File: src/rtl/q2_i2c_target.sv
// q2_i2c_target: I2C target modelling an 8-bit port expander.
// Bus lines are oversampled on clk. The target matches a 7-bit address,
// latches written bytes onto port_out, and returns port_in on reads.
// SDA is open-drain: sda_pull=1 pulls the line low, 0 releases it.
//
// Handshake: none. wr_strobe is a one-clk pulse that is high in the
// same cycle that port_out first shows the new byte.
//
// Debug: dbg_state_o shows the FSM state using the state_e encoding.
module q2_i2c_target #(
   parameter logic [6:0] ADDR        = 7'h27,
   parameter int         SYNC_STAGES = 2
) (
   input  logic       clk,
   input  logic       nrst,
   input  logic       scl_in,
   input  logic       sda_in,
   output logic       sda_pull,
   input  logic [7:0] port_in,
   output logic [7:0] port_out,
   output logic       wr_strobe,
   output logic       busy,
   output logic [2:0] dbg_state_o
);

   typedef enum logic [2:0] {
      IDLE      = 3'd0,
      ADDR_S    = 3'd1,
      ADDR_ACK  = 3'd2,
      WRITE     = 3'd3,
      WRITE_ACK = 3'd4,
      READ      = 3'd5,
      READ_ACK  = 3'd6,
      IGNORE    = 3'd7
   } state_e;

   // Synchronizers and history flops. They reset to 1 (the idle bus level),
   // so no false edge is seen when reset is released.
   logic [SYNC_STAGES-1:0] scl_sync_q, sda_sync_q;
   logic                   scl_d_q, sda_d_q;
   logic                   scl_s, sda_s;
   logic                   scl_rise, scl_fall, start_det, stop_det;

   state_e     state_q, state_d;
   logic [2:0] cnt_q, cnt_d;
   logic       bit9_q, bit9_d;   // 9th-bit flag: ACK driven / master ACK seen
   logic [7:0] shift_q, shift_d;
   logic       rw_q, rw_d;
   logic       pull_q, pull_d;
   logic [7:0] port_q, port_d;
   logic       strobe_q, strobe_d;
   logic       busy_q, busy_d;

   // Shift both bus lines through the synchronizer chains and history flops.
   always_ff @(posedge clk or negedge nrst) begin
      if (!nrst) begin
         scl_sync_q <= '1;
         sda_sync_q <= '1;
         scl_d_q    <= 1'b1;
         sda_d_q    <= 1'b1;
      end else begin
         scl_sync_q <= {scl_sync_q[SYNC_STAGES-2:0], scl_in};
         sda_sync_q <= {sda_sync_q[SYNC_STAGES-2:0], sda_in};
         scl_d_q    <= scl_sync_q[SYNC_STAGES-1];
         sda_d_q    <= sda_sync_q[SYNC_STAGES-1];
      end
   end

   assign scl_s     = scl_sync_q[SYNC_STAGES-1];
   assign sda_s     = sda_sync_q[SYNC_STAGES-1];
   assign scl_rise  = scl_s & ~scl_d_q;
   assign scl_fall  = ~scl_s & scl_d_q;
   assign start_det = scl_s & ~sda_s & sda_d_q;
   assign stop_det  = scl_s & sda_s & ~sda_d_q;

   // State register and all protocol registers.
   always_ff @(posedge clk or negedge nrst) begin
      if (!nrst) begin
         state_q  <= IDLE;
         cnt_q    <= 3'd0;
         bit9_q   <= 1'b0;
         shift_q  <= 8'h00;
         rw_q     <= 1'b0;
         pull_q   <= 1'b0;
         port_q   <= 8'h00;
         strobe_q <= 1'b0;
         busy_q   <= 1'b0;
      end else begin
         state_q  <= state_d;
         cnt_q    <= cnt_d;
         bit9_q   <= bit9_d;
         shift_q  <= shift_d;
         rw_q     <= rw_d;
         pull_q   <= pull_d;
         port_q   <= port_d;
         strobe_q <= strobe_d;
         busy_q   <= busy_d;
      end
   end

   // Next-state logic. START/STOP are checked first, so they win over any
   // SCL edge that is detected in the same clk.
   always_comb begin
      state_d  = state_q;
      cnt_d    = cnt_q;
      bit9_d   = bit9_q;
      shift_d  = shift_q;
      rw_d     = rw_q;
      pull_d   = pull_q;
      port_d   = port_q;
      strobe_d = 1'b0;
      busy_d   = busy_q;

      if (state_q != IDLE && stop_det) begin
         state_d = IDLE;
         busy_d  = 1'b0;
         pull_d  = 1'b0;
         cnt_d   = 3'd0;
         bit9_d  = 1'b0;
      end else if (start_det) begin
         state_d = ADDR_S;
         busy_d  = 1'b1;
         pull_d  = 1'b0;
         cnt_d   = 3'd0;
         bit9_d  = 1'b0;
         shift_d = 8'h00;
      end else begin
         case (state_q)
            ADDR_S: begin
               if (scl_rise) begin
                  shift_d = {shift_q[6:0], sda_s};
                  if (cnt_q == 3'd7) begin
                     cnt_d   = 3'd0;
                     bit9_d  = 1'b0;
                     rw_d    = sda_s;
                     state_d = (shift_d[7:1] == ADDR) ? ADDR_ACK : IGNORE;
                  end else begin
                     cnt_d = cnt_q + 3'd1;
                  end
               end
            end
            ADDR_ACK, WRITE_ACK: begin
               if (scl_fall) begin
                  if (!bit9_q) begin
                     pull_d = 1'b1;
                     bit9_d = 1'b1;
                  end else begin
                     bit9_d = 1'b0;
                     cnt_d  = 3'd0;
                     if (state_q == ADDR_ACK && rw_q) begin
                        shift_d = port_in;
                        pull_d  = ~port_in[7];
                        state_d = READ;
                     end else begin
                        pull_d  = 1'b0;
                        state_d = WRITE;
                     end
                  end
               end
            end
            WRITE: begin
               if (scl_rise) begin
                  shift_d = {shift_q[6:0], sda_s};
                  if (cnt_q == 3'd7) begin
                     port_d   = shift_d;
                     strobe_d = 1'b1;
                     cnt_d    = 3'd0;
                     bit9_d   = 1'b0;
                     state_d  = WRITE_ACK;
                  end else begin
                     cnt_d = cnt_q + 3'd1;
                  end
               end
            end
            READ: begin
               if (scl_fall) begin
                  if (cnt_q == 3'd7) begin
                     pull_d  = 1'b0;
                     cnt_d   = 3'd0;
                     bit9_d  = 1'b0;
                     state_d = READ_ACK;
                  end else begin
                     shift_d = {shift_q[6:0], 1'b0};
                     pull_d  = ~shift_d[7];
                     cnt_d   = cnt_q + 3'd1;
                  end
               end
            end
            READ_ACK: begin
               if (scl_rise) begin
                  if (!sda_s) begin
                     bit9_d = 1'b1;
                  end else begin
                     bit9_d  = 1'b0;
                     state_d = IGNORE;
                  end
               end else if (scl_fall && bit9_q) begin
                  bit9_d  = 1'b0;
                  cnt_d   = 3'd0;
                  shift_d = port_in;
                  pull_d  = ~port_in[7];
                  state_d = READ;
               end
            end
            IGNORE: begin
               pull_d = 1'b0;
            end
            default: begin
            end
         endcase
      end
   end

   assign sda_pull    = pull_q;
   assign port_out    = port_q;
   assign wr_strobe   = strobe_q;
   assign busy        = busy_q;
   assign dbg_state_o = state_q;

endmodule

File: config.mk
export PLATFORM = asap7
export DESIGN_NAME = q2_i2c_target
export DESIGN_NICKNAME = d
export VERILOG_FILES = /design/src/rtl/q2_i2c_target.sv
export SDC_FILE = /design/constraint.sdc
export NUM_CORES = 1
export LEC_CHECK = 0
export ABC_CLOCK_PERIOD_IN_PS = 270
export BUFFER_PORTS_ARGS = -buffer_cell BUFx2_ASAP7_75t_R
export CAP_MARGIN = 20
export CORE_UTILIZATION = 29
export CORNER = TC
export DETAILED_ROUTE_END_ITERATION = 10
export GPL_ROUTABILITY_DRIVEN = 0
export SKIP_CTS_REPAIR_TIMING = 1
export SLEW_MARGIN = 5
export SYNTH_ARGS = -nofsm -noshare
export SYNTH_HDL_FRONTEND = slang
export SYNTH_SLANG_ARGS = --single-unit
File: constraint.sdc
# times in ps, capacitances in fF
create_clock -name clk -period 270 [get_ports clk]
set_input_delay 13.5 -clock clk [delete_from_list [all_inputs] [get_ports clk]]
set_output_delay 13.5 -clock clk [all_outputs]
set_load 2 [all_outputs]
Yosys cells after proc, flatten, opt, wreduce, memory -nomap -nowiden:

Cells that the tools add are included.

* bits of input ports: 12
* flip-flop bits (word level): 32
* output and inout bits: 14

* equality and inequality tests: 30
* bitwise operators: 14
* reductions and logical operators: 18
* add/sub/neg operators: 1
* muxes and demuxes: 64

Operator list (count)
* two-way mux 3 bit: 24
* two-way mux 7 bit: 9
* inequality test 4 bit, second input constant: 10
* case mux 7 bit (4 select lines): 1
* two-way mux 1 bit: 26
* inequality test 3 bit, second input constant: 7
* AND reduction 5 bit: 4
* == test 3 bit, second input constant: 5
* case mux 3 bit (5 select lines): 1
* case mux 3 bit (4 select lines): 1
* nonzero test 6 bit: 2
* AND reduction 11 bit: 1
* inequality test 5 bit, second input constant: 2
* AND reduction 10 bit: 1
* NOT 1 bit: 8
* case mux 1 bit (4 select lines): 2
* == test 7 x 6 -> 1 bit, second input constant: 1
* AND reduction 7 bit: 1
* nonzero test 7 bit: 1
* AND 1 bit: 6
* == test 3 x 2 -> 1 bit, second input constant: 2
* nonzero test 5 bit: 1
* inequality test 4 x 1 -> 1 bit, second input constant: 1
* OR reduction 2 bit: 2
* 6 further kinds: 8

Depth between registers and ports, before layout:

Gate-level depths: netlist of the first run.

* depth in word-level cells: 8
* mapped depth: 8
* depth with buffers taken out: 6

Worst setup path after synthesis of the first run:

Ideal clock, no wire load.

* kind: flip-flop to flip-flop
* from: register state_q[0], in the netlist dbg_state_o[0]
* to: register cnt_q[0]
* path slack: -30.9 ps
* path buffers: 1
* stages on the path, launching flop included: 8
* setup time: 28.6 ps
* required time: 241.4 ps
* data arrival time: 272.3 ps
* period minus slack after synthesis: 300.9 ps
* cells stage by stage: DFFASRHQNx1 BUFx12f AND3x1 OR3x1 AO21x1 AO32x1 OR4x1 OAI21x1

* cells in the longest elaborated chain, start to end: 5
* elaborated cells between the ends (all ways): 21
* those cells by class: 12 x eq/ne; 3 x mux; 6 x reduce/logical

Ends and longest elaborated chain
* start, declared: RTL line 44 `state_e state_q, state_d;`
* start signal, assigned: RTL line 89 `state_q <= state_d;`
* == test 3 x 2 -> 1 bit (tied with other cells): RTL line 128 `case (state_q)`
* OR reduction 2 bit, on equally long branches
* case mux 3 bit (4 select lines): RTL line 128
* two-way mux 3 bit: RTL line 120 `end else if (start_det) begin`
* two-way mux 3 bit: RTL line 114 `if (state_q != IDLE && stop_det) begin`
* end signal, assigned: RTL line 90 `cnt_q <= cnt_d;`
* end, declared: RTL line 45 `logic [2:0] cnt_q, cnt_d;`

Several ways; a longest one is shown, not always the timed one.
A chain may end at the register's enable or synchronous reset.

Worst setup path after layout of the first run:

* from: register state_q[1], in the netlist dbg_state_o[1]
* to: register cnt_q[0]

The elaborated chain is that of the path after synthesis.

==> impl_metrics.json, run 1 <==
{
  "synth-simple-area-share_pct": 21.0,
  "grt_pass1_vias": 2232,
  "synth_top_area_share_pct": 40.0,
  "p_leak_nw": 31.7,
  "worst-setup-path-type": "reg2reg",
  "power_w": 0.000920,
  "rows": 37,
  "status": "complete, but fails checks",
  "avgSynthCellArea_um2": 0.135,
  "num_antenna_cells": 0,
  "worstPathArrival_ps": 320,
  "core_um2": 101,
  "dr_wl_m4_um": 55,
  "synth_cells": 224,
  "cp.buffers_inverters": 1,
  "crit_slowest_cell": "DFFASRHQNx1",
  "multi_input_area_um2": 15.5,
  "mostFrequentLayoutCell": "BUFx3",
  "synth_compound_area_share_pct": 28.1,
  "hold_slack_ps": -2.76,
  "ctsHtreeMaxLevel": 2,
  "clk_latency_ps": 53,
  "worst_path_dominant_cell_family": "simple AND/OR/NAND/NOR gates",
  "dpl.hpwl_um": 533,
  "wl_um": 663,
  "m3_length_um": 338,
  "worst_slew_pin_slew_ps": 150,
  "relSlewSlack_pct": 53.3,
  "synth_cell_type_count": 36,
  "place_ws_ps": -17.5,
  "avgRoutedWirePerCell_um": 1.60,
  "yosys.area.top_type": "DFFASRHQNx1",
  "max_cap_violations": 0,
  "drive_above_1_share_pct": 46.5,
  "fin_skew_ps": 5.84,
  "period_share_pct": 106,
  "ys_seq_area_share_pct": 40.0,
  "period_needed_ps": 286,
  "grt_pass1_wl_um": 1060,
  "min_path_type": "in2async",
  "synth-main-ff-cell": "DFFASRHQNx1",
  "synth_fa_ha_area_share_pct": 0,
  "critical_path_required_ps": 304,
  "num_vias": 2436,
  "cts_buffers": 5,
  "grt_max_degree": 33,
  "top_layer": "M5",
  "layout_setup_ws_ps": -16.2,
  "cpPeakStageDelay_ps": 66,
  "syn_to_final_growth_pct": 36.0,
  "clock_sinks": 32,
  "cp_cell_sequence": "BUFx6f, AND3x2, OR3x1, AO21x2, AO32x1, OR4x1, OAI21x1",
  "grt.total_usage_pct": 5.41,
  "viasPerCell": 5.88,
  "fmax_mhz": 3490,
  "start_util_pct": 29.9,
  "portBuffers": 25,
  "critPathMaxFanout": 9,
  "r2r_setup_slack_ps": -16,
  "fillers": 532,
  "drv_slew": 0,
  "route.detailed.drc": 0,
  "setup_viol_count_final": 23,
  "drt_iter0_drc": 31,
  "cts_root_buf": "BUFx2",
  "synth-seq-cells": 32,
  "async_flop_share_pct": 100,
  "worstSetupStartpointType": "register",
  "cts.reportedPaths.clkPinSlew_ps": 35,
  "die_h_um": 12.2,
  "endpoint_kind": "register",
  "powerDensity_mw_per_mm2": 22300,
  "r2r-end": "cnt_q[0]$_DFFE_PN0P_",
  "regArea_um2": 12.1,
  "synthXorXnorAreaFrac_pct": 1.11,
  "postRouteAntennaNets": 0,
  "die_width_um": 12.2,
  "dieArea_um2": 149,
  "final_cell_mix": "BUFx3 (49), BUFx2 (38), DFFASRHQNx1 (32), TIEHIx1 (32), INVx1 (26)",
  "syn_area_um2": 30.3,
  "fin_nets": 351,
  "cts_max_path_buffers": 2,
  "drt-m2-wl_um": 256,
  "rr_startpoint": "dbg_state_o[1]$_DFFE_PN0P_",
  "drtPass1Iterations": 3,
  "violations": "negative hold slack, negative setup slack",
  "ys_top_cells_by_area": "DFFASRHQNx1 (40%), AO21x1 (5.8%), AOI211x1 (5.2%), OA21x2 (4.4%), AND3x1 (4.0%)",
  "yosysWarnings": 1,
  "synth_comb_area_leader": "compound AO/OA/AOI/OAI gates",
  "grt_overflow": 0,
  "cts_tree": "built",
  "final-hold-violation-count": 10,
  "grt_setup_unrepaired": "true",
  "rr_worst_depth": 7,
  "ios": 26,
  "ir_drop_mv": 4.39
}
-- synth_stat cells (2+ instances only) --
library cell	n
BUFx6f	2
BUFx3	3
OA21x2	13
DFFASRHQNx1	32
OAI22x1	2
AOI21x1	6
INVx3	2
OR4x1	3
INVx1	27
AO32x1	3
OA211x2	3
NAND2x1	11
AOI211x1	9
OAI21x1	5
AND3x1	14
AND2x2	13
AND4x1	3
OR2x2	8
BUFx2	4
AO21x1	20
OA22x2	2
AO21x2	8
NOR2x1	5
INVx2	3
OR3x1	12
-- layout make-up --
class	instances	area share, %
clock inverter	2	0.389
multi-input combinational	147	37.7
tap	74	5.24
timing repair buffer	88	18.4
tie	32	3.40
sequential	32	29.4
inverter	33	4.14
clock buffer	6	1.38
-- worst reg2reg max path, stage by stage (launching register included) --
cell and delay [ps]:
DFFASRHQNx1 66, BUFx6f 26, AND3x2 24, OR3x1 34, AO21x2 29, AO32x1 39, OR4x1 41, OAI21x1 10
-- per-layer routing --
layer	GRT usage [%]	vias up
M6	0	0
M5	1.02	0
M4	1.66	19
M3	10.9	117
M2	12.7	1333
M7	0	-
M1	-	967
-- state kept, by name (all words and copies together), names as in the netlist --
name,count
bit9_q,1
port_out,8
sda_pull,1
sda_d_q,1
sda_sync_q,2
wr_strobe,1
busy,1
shift_q,7
scl_sync_q,2
dbg_state_o,3
scl_d_q,1
cnt_q,3
rw_q,1
-- per-stage QoR --
stage	TNS [ps]	cell area [um2]	hold slack [ps]	utilization [%]	instances
after CTS	-338	40.2	-45.6	39.7	402
after global placement	-208	39.5	19.0	38.9	394
after global routing	-396	41.2	1.34	40.6	414
after floorplan	-229	32.0	-13.2	-	255
after detailed placement	-213	39.5	19.0	38.9	394
final	-240	41.2	-2.76	40.6	414
-- worst max-delay path by stage --
| stage | end | startpoint | depth (start not counted) | slack [ps] |
|---|---|---|---|---|
| 3_3_place_gp | port_out[1]$_DFFE_PN0P_ | dbg_state_o[1]$_DFFE_PN0P_ | 8 | -15 |
| 6_report | cnt_q[0]$_DFFE_PN0P_ | dbg_state_o[1]$_DFFE_PN0P_ | 7 | -16 |
| 5_1_grt | shift_q[4]$_DFFE_PN0P_ | dbg_state_o[0]$_DFFE_PN0P_ | 8 | -23 |
| 4_1_cts | port_out[1]$_DFFE_PN0P_ | dbg_state_o[1]$_DFFE_PN0P_ | 8 | -19 |
| 3_5_place_dp | port_out[1]$_DFFE_PN0P_ | dbg_state_o[1]$_DFFE_PN0P_ | 8 | -18 |
| 2_1_floorplan | shift_q[0]$_DFFE_PN0P_ | dbg_state_o[0]$_DFFE_PN0P_ | 7 | -21 |
-- kinds of logic (layout without fill, tap and decap cells) --
kind of cell	Yosys count	after routing
flip-flops	32	32
AO/OA/AOI/OAI	74	74
AND/OR/NAND/NOR	71	71
XOR/XNOR	2	2
other	1	32
buffers and inverters	44	129
-- power by group --
group / total (W) / switching, W / internal (W)
combinational: 0.000649 / 0.000309 / 0.000340
clock: 0.0000904 / 0.0000528 / 0.0000376
sequential: 0.000181 / 0.0000237 / 0.000157
total: 0.000920 / 0.000386 / 0.000534
Note: power is estimated with default switching activity, not from simulation.
==> run 2, diff against run 1 <==
- TNS_END_PERCENT: unset -> 5
==> impl_metrics.json, run 2 (synthesis results as in run 1) <==
{
  "status": "complete, but fails checks",
  "violations": "negative hold slack, negative setup slack",
  "rr_startpoint": "dbg_state_o[0]$_DFFE_PN0P_",
  "syn_to_final_growth_pct": 35.6,
  "endpoint_kind": "register",
  "period_needed_ps": 291,
  "clk_latency_ps": 53,
  "clock_sinks": 32,
  "largest_reg_flops": 8,
  "num_antenna_cells": 0,
  "grt_pass1_wl_um": 1060,
  "wl_um": 657,
  "avgRoutedWirePerCell_um": 1.60,
  "ios": 26,
  "worst-setup-path-type": "reg2reg",
  "place_ws_ps": -26.9,
  "num_vias": 2463,
  "cts_root_buf": "BUFx2",
  "core_um2": 101,
  "worst_slew_pin_slew_ps": 153,
  "period_share_pct": 108,
  "fin_nets": 348,
  "m4_usage_pct": 1.31,
  "grt.total_usage_pct": 5.53,
  "grt_max_degree": 33,
  "cts_buffers": 5,
  "max_cap_violations": 0,
  "final_util_pct": 40.5,
  "grt_pass1_vias": 2221,
  "postRouteAntennaNets": 0,
  "grt_setup_unrepaired": "true",
  "hold_slack_ps": -2.83,
  "fillers": 531,
  "final_cell_mix": "BUFx3 (43), BUFx2 (39), DFFASRHQNx1 (32), TIEHIx1 (32), INVx1 (26)",
  "grt_use_m3_pct": 11.4,
  "globalRoutem2Util_pct": 12.9,
  "cpPeakStageDelay_ps": 78,
  "ctsHtreeMaxLevel": 2,
  "cp_cell_sequence": "BUFx6f, INVx11, OA211x2, OR2x2, AO32x1, OR4x1, OAI21x1",
  "start_util_pct": 29.9,
  "drv_slew": 0,
  "regArea_um2": 12.1,
  "route.detailed.drc": 0,
  "mostFrequentLayoutCell": "BUFx3",
  "critical_path_required_ps": 304,
  "cts_max_path_buffers": 2,
  "p_leak_nw": 31.7,
  "layout.cells.non_filler": 411,
  "ir_drop_mv": 4.83,
  "powerDensity_mw_per_mm2": 21900,
  "fmax_mhz": 3440,
  "grt_overflow": 0,
  "die_h_um": 12.2,
  "worstSetupStartpointType": "register",
  "relSlewSlack_pct": 52.3,
  "portBuffers": 25,
  "drive_above_1_share_pct": 45.7,
  "viasPerCell": 5.99,
  "critPathMaxFanout": 7,
  "cts_tree": "built",
  "setup_viol_count_final": 24,
  "dpl.hpwl_um": 521,
  "cts.reportedPaths.clkPinSlew_ps": 33,
  "rows": 37,
  "dieArea_um2": 149,
  "dpl.cell_count": 388,
  "worstPathArrival_ps": 326,
  "die_width_um": 12.2,
  "rr_worst_depth": 7,
  "layout_setup_ws_ps": -21.1,
  "multi_input_area_um2": 15.5,
  "grt_busiest_layer": "M2",
  "crit_path_start": "dbg_state_o[0]$_DFFE_PN0P_",
  "drtPass1Iterations": 4,
  "drt_iter0_drc": 38,
  "min_path_type": "in2async",
  "final-hold-violation-count": 8,
  "fin_skew_ps": 4.40,
  "crit_slowest_cell": "DFFASRHQNx1"
}
-- run 2: where the power goes --
part / internal, W / switching, W / total [W]
registers: 0.000157 / 0.0000239 / 0.000181
clock network: 0.0000376 / 0.0000529 / 0.0000905
logic: 0.000320 / 0.000306 / 0.000626
total: 0.000515 / 0.000383 / 0.000898
-- run 2: area by class of cell --
cell class / count / share of cell area, %
clock buffer: 6 / 1.38
clock inverter: 2 / 0.390
inverter: 33 / 4.15
multi-input combinational: 147 / 37.8
sequential: 32 / 29.5
tap: 74 / 5.25
tie: 32 / 3.41
timing repair buffer: 85 / 18.0
-- run 2: worst paths after layout --
| check | to | slack, ps |
|---|---|---|
| max | cnt_q[0]$_DFFE_PN0P_ | -21 |
| min | dbg_state_o[0]$_DFFE_PN0P_ | -3 |
| max reg2reg | cnt_q[0]$_DFFE_PN0P_ | -21 |
| min reg2reg | sda_sync_q[1]$_DFF_PN1_ | 46 |
| max in group asynchronous | busy$_DFFE_PN0P_ | 197 |
| min in group clk | scl_sync_q[0]$_DFF_PN1_ | 6 |
-- run 2: critical path: cells and delay by family, from the launching register on --
family	cells	cell delay, ps
compound gates	3	84
buf+inv	2	39
simple gates	2	68
flops	1	78
-- run 2: routing by layer --
| metal | vias to the layer above | wire length (um) |
|---|---|---|
| M2 | 1351 | 267 |
| M4 | 18 | 51 |
| M7 | - | 0 |
| M3 | 132 | 328 |
| M6 | 0 | 0 |
| M5 | 0 | 9 |
| M1 | 962 | - |
-- run 2: stage by stage --
step	total power, W	instance area, um2	TNS (ps)
floorplan	0.000635	31.9	-300
global placement	0.000786	39.1	-283
detailed placement	0.000789	39.1	-344
CTS	0.000880	39.8	-452
global route	0.000933	41.1	-521
finish	0.000898	41.1	-314
